**src/rtl/p_output_stage.sv**
```systemverilog
// p_output_stage: P output register with pattern detect, overflow/underflow flags and auto-reset
module p_output_stage #(
  parameter int          PREG               = 1,
  parameter logic [47:0] PATTERN            = 48'h0,
  parameter logic [47:0] MASK               = 48'h3FFF_FFFF_FFFF,
  parameter int          SEL_PATTERN        = 0,
  parameter int          SEL_MASK           = 0,
  parameter int          USE_PATTERN_DETECT = 1,
  parameter int          AUTORESET_PATDET   = 0
) (
  input  logic        clk,
  input  logic        RSTP,
  input  logic        CEP,
  input  logic [47:0] ALU_out,
  input  logic [47:0] C,
  output logic [47:0] P,
  output logic [47:0] PCOUT,
  output logic        PATTERNDETECT,
  output logic        PATTERNBDETECT,
  output logic        OVERFLOW,
  output logic        UNDERFLOW
);
  logic [47:0] pat, msk, p_q, p_d;
  logic pd_c, pbd_c, ar;
  logic pd_q, pd_d, pbd_q, pbd_d, pdp_q, pdp_d, pbdp_q, pbdp_d;
  assign pat   = (SEL_PATTERN != 0) ? C : PATTERN;
  assign msk   = (SEL_MASK != 0) ? C : MASK;
  assign pd_c  = &(~(ALU_out ^ pat) | msk);
  assign pbd_c = &((ALU_out ^ pat) | msk);
  assign ar = (AUTORESET_PATDET == 1) ? pd_q :
              (AUTORESET_PATDET == 2) ? (~pd_q & pdp_q) : 1'b0;
  // next state: load or auto-clear on enable, past-detect tracks the registered detect either way
  always_comb begin
    p_d    = p_q;
    pd_d   = pd_q;
    pbd_d  = pbd_q;
    pdp_d  = pdp_q;
    pbdp_d = pbdp_q;
    if (CEP) begin
      p_d    = ar ? '0 : ALU_out;
      pd_d   = ar ? 1'b0 : pd_c;
      pbd_d  = ar ? 1'b0 : pbd_c;
      pdp_d  = pd_q;
      pbdp_d = pbd_q;
    end
  end
  // state registers; held at zero when the P path is combinational
  always_ff @(posedge clk) begin
    if (RSTP || PREG == 0) begin
      p_q    <= '0;
      pd_q   <= 1'b0;
      pbd_q  <= 1'b0;
      pdp_q  <= 1'b0;
      pbdp_q <= 1'b0;
    end else begin
      p_q    <= p_d;
      pd_q   <= pd_d;
      pbd_q  <= pbd_d;
      pdp_q  <= pdp_d;
      pbdp_q <= pbdp_d;
    end
  end
  assign P              = (PREG != 0) ? p_q : ALU_out;
  assign PCOUT          = P;
  assign PATTERNDETECT  = (USE_PATTERN_DETECT != 0) && ((PREG != 0) ? pd_q : pd_c);
  assign PATTERNBDETECT = (USE_PATTERN_DETECT != 0) && ((PREG != 0) ? pbd_q : pbd_c);
  assign OVERFLOW       = (USE_PATTERN_DETECT != 0) && (PREG != 0) && pdp_q && !pd_q && !pbd_q;
  assign UNDERFLOW      = (USE_PATTERN_DETECT != 0) && (PREG != 0) && pbdp_q && !pd_q && !pbd_q;
endmodule

```
**config.mk**
```make
export PLATFORM = ihp-sg13g2
export DESIGN_NAME = p_output_stage
export DESIGN_NICKNAME = d
export VERILOG_FILES = /design/src/rtl/p_output_stage.sv
export SDC_FILE = /design/constraint.sdc
export NUM_CORES = 1
export LEC_CHECK = 0
export BUFFER_PORTS_ARGS = -buffer_cell sg13g2_buf_1
export CAP_MARGIN = 20
export CORE_MARGIN = 20
export CORE_UTILIZATION = 43
export DETAILED_ROUTE_END_ITERATION = 10
export PLACE_DENSITY = 0.83
export REMOVE_ABC_BUFFERS = 1
export SETUP_SLACK_MARGIN = 0.02
export SYNTH_ARGS = -nofsm -noshare
export SYNTH_HDL_FRONTEND = slang
export SYNTH_SLANG_ARGS = --single-unit
```
**constraint.sdc**
```tcl
create_clock -name clk -period 0.8 [get_ports clk]
set_input_delay 0.2 -clock clk [delete_from_list [all_inputs] [get_ports clk]]
set_output_delay 0.2 -clock clk [all_outputs]
set_load 0.01 [all_outputs]
```
### Word-level counts from Yosys, hierarchy flattened

Index checks and enable logic that the tools add are counted.
W data, S select, Z words.

* $add $sub $neg: 0
* multipliers: 0
* div/mod/pow operators: 0
* $lt $le $gt $ge: 0
* equality and inequality tests: 0
* shift-type cells: 0
* muxes and demuxes: 0
* bitwise logic cells: 1
* reduce and logical (&&, ||, !) cells: 8

Operator list (number)
* $not A48 Y48: 1
* $logic_and A1 B1 Y1: 4
* $reduce_and A2 Y1: 2
* $logic_not A1 Y1: 2

* register bits: 52
* latch bits: 0
* memory bits (writable): 0
* bits in read-only memories: 0
* input port bits: 99
* output and inout bits: 100
* word-level logic and storage cells: 14
* memories kept: 0

### Logic depth before layout (Yosys ltp)

Gate-level depths: netlist of the first run.

* depth after elaboration: 3
* gate-level depth with buffers: 4
* mapped depth without buffers: 3

### Worst setup path after synthesis of the first run

No wires, ideal clock.

* path type: input -> register
* start point: input port CEP
* end point: register p_q[29], in the netlist P[29]
* library setup time: 122 ps
* arrival: 487 ps
* data required time: 678 ps
* slack: 191 ps
* stages: 4
* buffers on the path: 2
* cell sequence: buf_16 > buf_16 > nand2b_1 > a21oi_2

RTL lines
* start: declaration: line 13 `input logic CEP,`
* end signal: assignment: line 56 `p_q <= p_d;`
* end: declaration: line 23 `logic [47:0] pat, msk, p_q, p_d;`

### Worst setup path in the final report of the first run

* start point: register pd_q, in the netlist PATTERNDETECT
* end point: output port PATTERNDETECT

RTL lines
* start: declaration: line 25 `logic pd_q, pd_d, pbd_q, pbd_d, pdp_q, pdp_d, pbdp_q, pbdp_d;`
* start signal: assignment: line 57 `pd_q <= pd_d;`
* end: declaration: line 18 `output logic PATTERNDETECT,`

No word-level cell between the ends.

==> out/metrics.cfg, run 1 <==
[critical_path]
critPathLaunchType = flop
critical_path_arrival_ps = 670
rr_worst_depth = 5
crit_top_cell = buf_8
crit_path_top_delay_cell = dfrbpq_2
r2r_end = PATTERNDETECT$_SDFFE_PP0P_
regToRegStartpoint = PATTERNDETECT$_SDFFE_PP0P_
cp_max_fo = 3
r2r_slack_ps = 120
cp.required_ps = 600
crit_chain = buf_1 -> buf_8 -> buf_8
crit_type = reg2out
setup.worst_path.end_class = output port
slowest_delay_ps = 200

[placement]
hpwlAfterDp_um = 8827
gp_congestion = 0.5564
post-place-ws_ps = -53.00
port_buffers = 150

[cells_and_area]
final_layout_size_suffix_gt1_frac = 0.3553
area_growth_syn_to_layout_pct = 40.51
fill_cells = 524
final_nets = 567
num_antenna_cells = 0
multi_input_area_mm2 = 0.001413
regArea_mm2 = 0.002633

[die]
taps = 0
ios = 199
die_w_um = 143.6
rows = 26
initial_core_util = 0.4553
dieArea_mm2 = 0.02063
die_y_um = 143.6
core_mm2 = 0.01014

[synthesis]
yosysWarnings = 1
avgSynthCellArea_um2 = 16.61
yosys-top-cells-area = dfrbpq_1 (55%), nand2b_1 (10%), a21oi_1 (8.3%)
netlist.area_leader.share = 0.5517
yosysTopAreaCell = dfrbpq_1
synth_cell_type_count = 15
synth_common_cells = dfrbpq_1 (52), nand2b_1 (51), nand2_1 (50), buf_1 (48), a21oi_1 (42)
yosysMostFrequentCell = dfrbpq_1
ys_ff_latch = 52
syn-cell-area_mm2 = 0.004618
synth_ff_type = dfrbpq_1
ys_seq_area_frac = 0.5517
synth_cells = 278

[min_path]
hold_end = P[9]$_SDFFE_PP0P_
holdCritPathClass = in2reg
min_from = ALU_out[9]
whs_path_depth = 3

[clock_tree]
clk_latency_ps = 230
htree_levels = 3
clock-sinks = 52
cts_max_path_buffers = 2
cts-root-buf = buf_4
cts_tree = done
clk_pin_slew_ps = 50
cts_buffers = 9

[route]
highest_layer = Metal4
drt_iter0_drc = 82
avgViaCountPerCell = 4.564
dr.pass1.iters = 4
num_vias = 2145
wl_per_cell_um = 22.90
drc = 0
drt-total-wl_um = 10770
wl_metal3_um = 4382
wl_metal2_um = 6364
antenna_left = 0
metal4WireLength_um = 18

[timing]
fanout_violations = 0
hold_ws_ps = 129.1
fin_crit_sh = 1.086
max_freq_mhz = 1151
relSlewSlack = 0.9373
worst_slew_pin_slew_ps = 157.2
setup_viol = 4
fin_skew_ps = 3.668
period_needed_ps = 868.9
rsz0062_at_grt = true
final_hold_viol_count = 0
setup_slack_ps = -68.91
finalMaxSlewViolations = 0

[global_route]
grt_max_degree = 9
grt.overflow.total = 0
grt_use_total = 0.06920
grt_pass1_vias = 2241
antenna_found_initial = 0
grt_pass1_wl_um = 15320

[power]
vdd_drop_max_v = 0.009350
p_total_mw = 5.401
p_per_area_mw_per_mm2 = 832.4
p_leak_nw = 272.6

[status]
status = finished with violations
violations = negative setup slack

[flow_run]
maxCapViolCount = 0

==> power by group <==
| part | internal (mW) | total, mW | switching [mW] |
|---|---|---|---|
| Clock | 0.430 | 0.980 | 0.550 |
| Sequential | 3.70 | 3.76 | 0.0638 |
| Combinational | 0.351 | 0.662 | 0.311 |
==> cells by family after synthesis <==
| kind of cell | synth area share |
|---|---|
| DFF | 0.5517 |
| buffers and inverters | 0.1415 |
| other | 0.001572 |
| and+or+nand+nor | 0.1914 |
| AOI/OAI and AO/OA | 0.1139 |
==> through the flow <==
step	area [um^2]	std cells	TNS, ps	util
2_1_floorplan	4335	264	0	-
3_3_place_gp	5906	451	-489.7	0.5823
3_5_place_dp	5906	451	-1186	0.5823
4_1_cts	6091	466	-247.5	0.6005
5_1_grt	6488	470	-457.3	0.6397
6_report	6488	470	-230.4	0.6397
==> worst max-delay path, delay by kind of cell (launching register included) <==
family                 cells  cell delay, ps
buffers and inverters      3             230
flip-flops                 1             200
==> flip-flops by register name, summed over array words and instances (netlist names) <==
name	count
pbdp_q	1
pdp_q	1
P	48
PATTERNBDETECT	1
PATTERNDETECT	1
==> per-layer routing <==
metal,GRT usage,up-vias
Metal5,0,-
Metal3,0.1031,4
Metal4,0,0
Metal1,-,1211
Metal2,0.1832,930
==> repair_timing <==
item | 4_1_cts | 5_1_grt
setup buffers | 2 | 4
setup endpoints to repair | 6 | 99
hold buffers | 0 | 0
gates resized for setup | 9 | 133
pin swaps | 1 | 1
==> layout make-up <==
cell class                 count  share of cell area
tie                           52             0.05817
clock inverter                 4            0.003356
clock buffer                   9             0.02013
timing repair buffer         193              0.2947
sequential                    52              0.4058
multi-input combinational    160              0.2178
==> worst max path at each step <==
stage	depth (start not counted)	slack (ps)	startpoint	to
CTS	3	-80	PATTERNBDETECT$_SDFFE_PP0P_	UNDERFLOW
detailed placement	6	-50	CEP	P[15]$_SDFFE_PP0P_
floorplan	2	210	PATTERNBDETECT$_SDFFE_PP0P_	OVERFLOW
finish	3	-70	PATTERNDETECT$_SDFFE_PP0P_	PATTERNDETECT
global route	3	-120	PATTERNBDETECT$_SDFFE_PP0P_	UNDERFLOW
global placement	5	-30	CEP	PATTERNBDETECT$_SDFFE_PP0P_
==> cells in the final DEF (no fill, tap or decap), drive strengths merged <==
| master | Yosys | layout |
|---|---|---|
| inv | 0 | 4 |
| nor2b | 1 | 1 |
| a21oi | 52 | 52 |
| nor2 | 3 | 3 |
| dfrbpq | 52 | 52 |
| nand3 | 1 | 1 |
| nand2b | 51 | 51 |
| nand2 | 50 | 50 |
| buf | 65 | 202 |
| and2 | 2 | 2 |
| tiehi | 1 | 52 |
Power figures use the tool's default switching activity.
==> inputs of run 2 (changes only) <==
- PLACE_DENSITY: 0.83 -> 0.87
- SKIP_LAST_GASP: not set -> 1
==> run 2 against run 1 <==
The run still ends with negative setup slack unresolved. Cell count shrank 1.5%. Non-clock buffer count shrank 7. Core utilization fell by 2.7 points. Sequential share of layout area up 1.4 points. Maximum frequency increased by 0.13%. Global-route usage barely moved. Total power shrank 1.5%. Hold slack better by 6.7 ps. Count of clock-buffer cells in the layout unchanged. Worst setup slack improved by 1.1 ps. Highest routed layer unchanged.
==> out/metrics.cfg, run 2 (synthesis gave the netlist of run 1 again) <==
[critical_path]
cp.required_ps = 600
worst_path_dominant_cell_family = flip-flops
crit_buf_inv = 1
critPathLaunchType = flop
cp_max_fo = 2
cp.depth = 3
setup.worst_path.end = OVERFLOW
crit_chain = nor2_2 -> and2_1 -> buf_2
critical_path_arrival_ps = 670
crit_type = reg2out
r2r_slack_ps = 40
r2r_end = PATTERNDETECT$_SDFFE_PP0P_
crit_path_start = PATTERNBDETECT$_SDFFE_PP0P_
slowest_delay_ps = 200
crit_path_top_delay_cell = dfrbpq_2
regToRegStartpoint = PATTERNDETECT$_SDFFE_PP0P_
setup.worst_path.end_class = output port
rr_worst_depth = 6

[placement]
post-place-ws_ps = -94.73
hpwlAfterDp_um = 8852
port_buffers = 150
gp_congestion = 0.5714

[cells_and_area]
layout_commonest_cell = buf_1
num_antenna_cells = 0
mostFrequentLayoutCells = buf_1 (105), buf_2 (69), tiehi (52)
final_nets = 560
final_util = 0.6123
area_growth_syn_to_layout_pct = 34.50
largest_register_ffs = 48
final_layout_size_suffix_gt1_frac = 0.2873

[timing]
tns_ps = -259.1
final_hold_viol_count = 0
rsz0062_at_grt = true
fin_crit_sh = 1.085
fanout_violations = 0
finalMaxSlewViolations = 0
setup_slack_ps = -67.80
setup_viol = 4
worst_slew_pin_slew_ps = 140.9
max_freq_mhz = 1152
fin_skew_ps = 0.04477
relSlewSlack = 0.9438
period_needed_ps = 867.8

[clock_tree]
clock-sinks = 52
cts-root-buf = buf_4
cts_max_path_buffers = 2
clk_latency_ps = 230
clk_pin_slew_ps = 50
cts_buffers = 9
cts_tree = done
htree_levels = 3

[route]
wl_metal2_um = 6205
antenna_left = 0
avgViaCountPerCell = 4.734
num_vias = 2192
wl_per_cell_um = 23.38
drt_iter0_drc = 75
dr.pass1.iters = 4
metal4WireLength_um = 137
drt-total-wl_um = 10830
wl_metal3_um = 4483
drc = 0

[global_route]
grt_pass1_vias = 2305
grt_pass1_wl_um = 15490
grt_use_total = 0.06945
grt_max_degree = 9
antenna_found_initial = 0
grt.overflow.total = 0

[die]
taps = 0
core_mm2 = 0.01014
die_y_um = 143.6
die_w_um = 143.6
dieArea_mm2 = 0.02063
ios = 199
initial_core_util = 0.4553
rows = 26

[power]
p_total_mw = 5.318
p_per_area_mw_per_mm2 = 856.2
vdd_drop_max_v = 0.007753
p_leak_nw = 281.4

[flow_run]
maxCapViolCount = 0

[status]
status = finished with violations
violations = negative setup slack

[min_path]
holdCritPathClass = in2reg

-- run 2: changes by cell type in the layout (fill, tap and decap cells not counted), sizes merged --
| cell | delta |
|---|---|
| buf | -7 |
-- run 2: layout make-up --
class                           instances  area (um^2)
Clock buffer                            9        130.6
Tie cell                               52        377.4
Fill cell                             549         3932
Sequential cell                        52         2605
Multi-Input combinational cell        160         1413
Clock inverter                          4        21.77
Timing Repair Buffer                  186         1662
-- run 2: how the worst min path moves through the flow --
| stage | startpoint | to | slack, ps | cells past startpoint |
|---|---|---|---|---|
| after global placement | pbdp_q$_SDFFE_PP0P_ | pbdp_q$_SDFFE_PP0P_ | 290 | 2 |
| after floorplan | RSTP | P[21]$_SDFFE_PP0P_ | 250 | 1 |
| after global routing | ALU_out[34] | P[34]$_SDFFE_PP0P_ | 100 | 3 |
| final | ALU_out[39] | P[39]$_SDFFE_PP0P_ | 140 | 3 |
| after CTS | ALU_out[39] | P[39]$_SDFFE_PP0P_ | 120 | 3 |
| after detailed placement | pbdp_q$_SDFFE_PP0P_ | pbdp_q$_SDFFE_PP0P_ | 290 | 2 |
-- run 2: power by group --
| group | internal, mW | switching, mW | total (mW) |
|---|---|---|---|
| Sequential | 3.68 | 0.0587 | 3.74 |
| Clock | 0.430 | 0.543 | 0.974 |
| Combinational | 0.297 | 0.307 | 0.604 |
| Total | 4.41 | 0.910 | 5.32 |
-- run 2: tightest hold or removal path, stage by stage --
cell     delay [ps]
buf_1            50
nand2_1          30
a21oi_1          50
-- run 2: repair_timing --
action                                  in CTS  in global routing
gates cloned                                 0                  0
resized for setup                            5                 93
endpoints found under the setup margin       2                 87
pin swaps                                    0                  2
setup buffers                                2                  3
hold buffers                                 0                  0
-- run 2: through the flow --
stage	cells	instance area, um^2	hold WS, ps
6_report	463	6211	135.9
5_1_grt	463	6211	103.8
4_1_cts	460	5969	124.1
3_5_place_dp	445	5790	292.6
3_3_place_gp	445	5790	287.5
2_1_floorplan	264	4335	249.9
-- run 2: metal layers --
layer | share of wire | global-route usage | vias up
Metal1 | - | - | 1193
Metal2 | 0.57 | 0.1802 | 974
Metal3 | 0.41 | 0.1062 | 25
Metal4 | 0.013 | 0 | 0
Metal5 | 0 | 0 | -
==> inputs of run 3 (changes only) <==
- clock period: 0.8 -> 0.9 ns (I/O delays scaled with it)
==> run 3 against run 2 <==
The run now ends clean. Die area stayed put. Clock power is 9.8% lower. Combinational power is 14% lower. Count of clock-buffer cells in the layout stayed put. Via count is 2.8% lower. Hold slack better by 22 ps. Global-route usage hardly changed. Register-to-register slack better by 240 ps. Total power is 12% lower. Highest routed layer unchanged.
==> out/metrics.cfg, run 3 (synthesis gave the netlist of run 1 again) <==
[route]
drt-total-wl_um = 10580
drc = 0
wl_per_cell_um = 22.95
num_vias = 2131
drt_iter0_drc = 73
wl_metal3_um = 4556
dr.pass1.iters = 4
metal4WireLength_um = 77
wl_metal2_um = 5945
antenna_left = 0
avgViaCountPerCell = 4.623

[cells_and_area]
multi_input_area_mm2 = 0.001413
area_growth_syn_to_layout_pct = 31.28
layout_commonest_cell = buf_1
fill_cells = 554
largest_register_ffs = 48
mostFrequentLayoutCells = buf_1 (164), tiehi (52), nand2b_1 (51)
regArea_mm2 = 0.002551
num_antenna_cells = 0
final_layout_size_suffix_gt1_frac = 0.09111
final_nets = 558

[power]
clkPwrFrac = 0.187
p_leak_nw = 286.2
p_sw_frac = 0.1740
p_total_mw = 4.691
p_per_area_mw_per_mm2 = 773.9
seq_power_share = 0.702
vdd_drop_max_v = 0.02382
p_sw_mw = 0.8165
p_comb_frac = 0.110
intPower_mw = 3.875

[die]
core_mm2 = 0.01014
taps = 0
die_y_um = 143.6
ios = 199
rows = 26
dieArea_mm2 = 0.02063
die_w_um = 143.6
initial_core_util = 0.4553

[critical_path]
setup.worst_path.end_class = output port
critical_path_arrival_ps = 670
crit_type = reg2out
cp_max_fo = 2
critPathLaunchType = flop
cp.required_ps = 670

[timing]
fanout_violations = 0
setup_viol = 0
worst_slew_pin_slew_ps = 180.6
max_freq_mhz = 1119
fin_skew_ps = 1.254
finalMaxSlewViolations = 0
rsz0062_at_grt = true
relSlewSlack = 0.9280
tns_ps = 0
fin_crit_sh = 0.9927
period_needed_ps = 893.4
final_hold_viol_count = 0

[global_route]
grt_pass1_wl_um = 15520
grt_pass1_vias = 2237
grt_use_total = 0.06960
grt_max_degree = 9
grt.overflow.total = 0
antenna_found_initial = 0

[clock_tree]
cts_buffers = 9
clock-sinks = 52
clk_pin_slew_ps = 50
clk_latency_ps = 230
cts_max_path_buffers = 2
htree_levels = 3
cts-root-buf = buf_4
cts_tree = done

[status]
status = complete, no violations

[flow_run]
maxCapViolCount = 0

[placement]
port_buffers = 150
gp_congestion = 0.5776
hpwlAfterDp_um = 8935

[min_path]
holdCritPathClass = in2reg

run 3: area by class of cell:
type                    count  share of cell area
flip-flops and latches     52              0.4208
clock buffers               9             0.02155
multi-input cells         160              0.2332
repair buffers            184              0.2586
tie cells                  52             0.06226
clock inverters             4            0.003592
run 3: power by group through the flow:
stage          logic (mW)  clock network [mW]  registers, mW
2_1_floorplan       0.133                   0           3.38
3_3_place_gp        0.502                   0           3.33
3_5_place_dp        0.515                   0           3.34
4_1_cts             0.520               0.914           3.30
5_1_grt             0.570               0.994           3.30
6_report            0.517               0.879           3.30
run 3: final timing paths:
| check | start | end | slack (ps) | cells past startpoint |
|---|---|---|---|---|
| worst min-delay path | ALU_out[6] | P[6]$_SDFFE_PP0P_ | 160 | 3 |
| worst max register to register | PATTERNDETECT$_SDFFE_PP0P_ | PATTERNDETECT$_SDFFE_PP0P_ | 280 | 4 |
| worst min register to register | P[40]$_SDFFE_PP0P_ | P[40]$_SDFFE_PP0P_ | 320 | 2 |
| worst max-delay path | PATTERNBDETECT$_SDFFE_PP0P_ | OVERFLOW | 7 | 3 |
run 3: critical path: stages, from the launching register on:
cell and delay [ps]:
dfrbpq_2 200, nor2_2 60, and2_1 90, buf_2 90
run 3: repair_timing:
action,4_1_cts,5_1_grt
setup buffers,2,0
pin swaps,2,0
resized for setup,5,2
setup endpoints to repair,2,4
hold buffers,0,0
run 3: through the flow:
stage	util	hold WS, ps	std cells	setup WS (ps)	cell area, um^2
2_1_floorplan	-	274.4	264	286.0	4335
3_3_place_gp	0.5791	291.8	445	-40.27	5873
3_5_place_dp	0.5798	299.3	446	-158.0	5880
4_1_cts	0.5973	148.5	461	16.18	6058
5_1_grt	0.5977	135.6	461	-37.10	6062
6_report	0.5977	157.7	461	6.596	6062
run 3: per-layer routing:
metal,global-route usage,part of all wire,vias to the layer above
Metal2,0.1777,0.56,925
Metal3,0.1087,0.43,16
Metal1,-,-,1190
Metal5,0,0,-
Metal4,0,0.0073,0
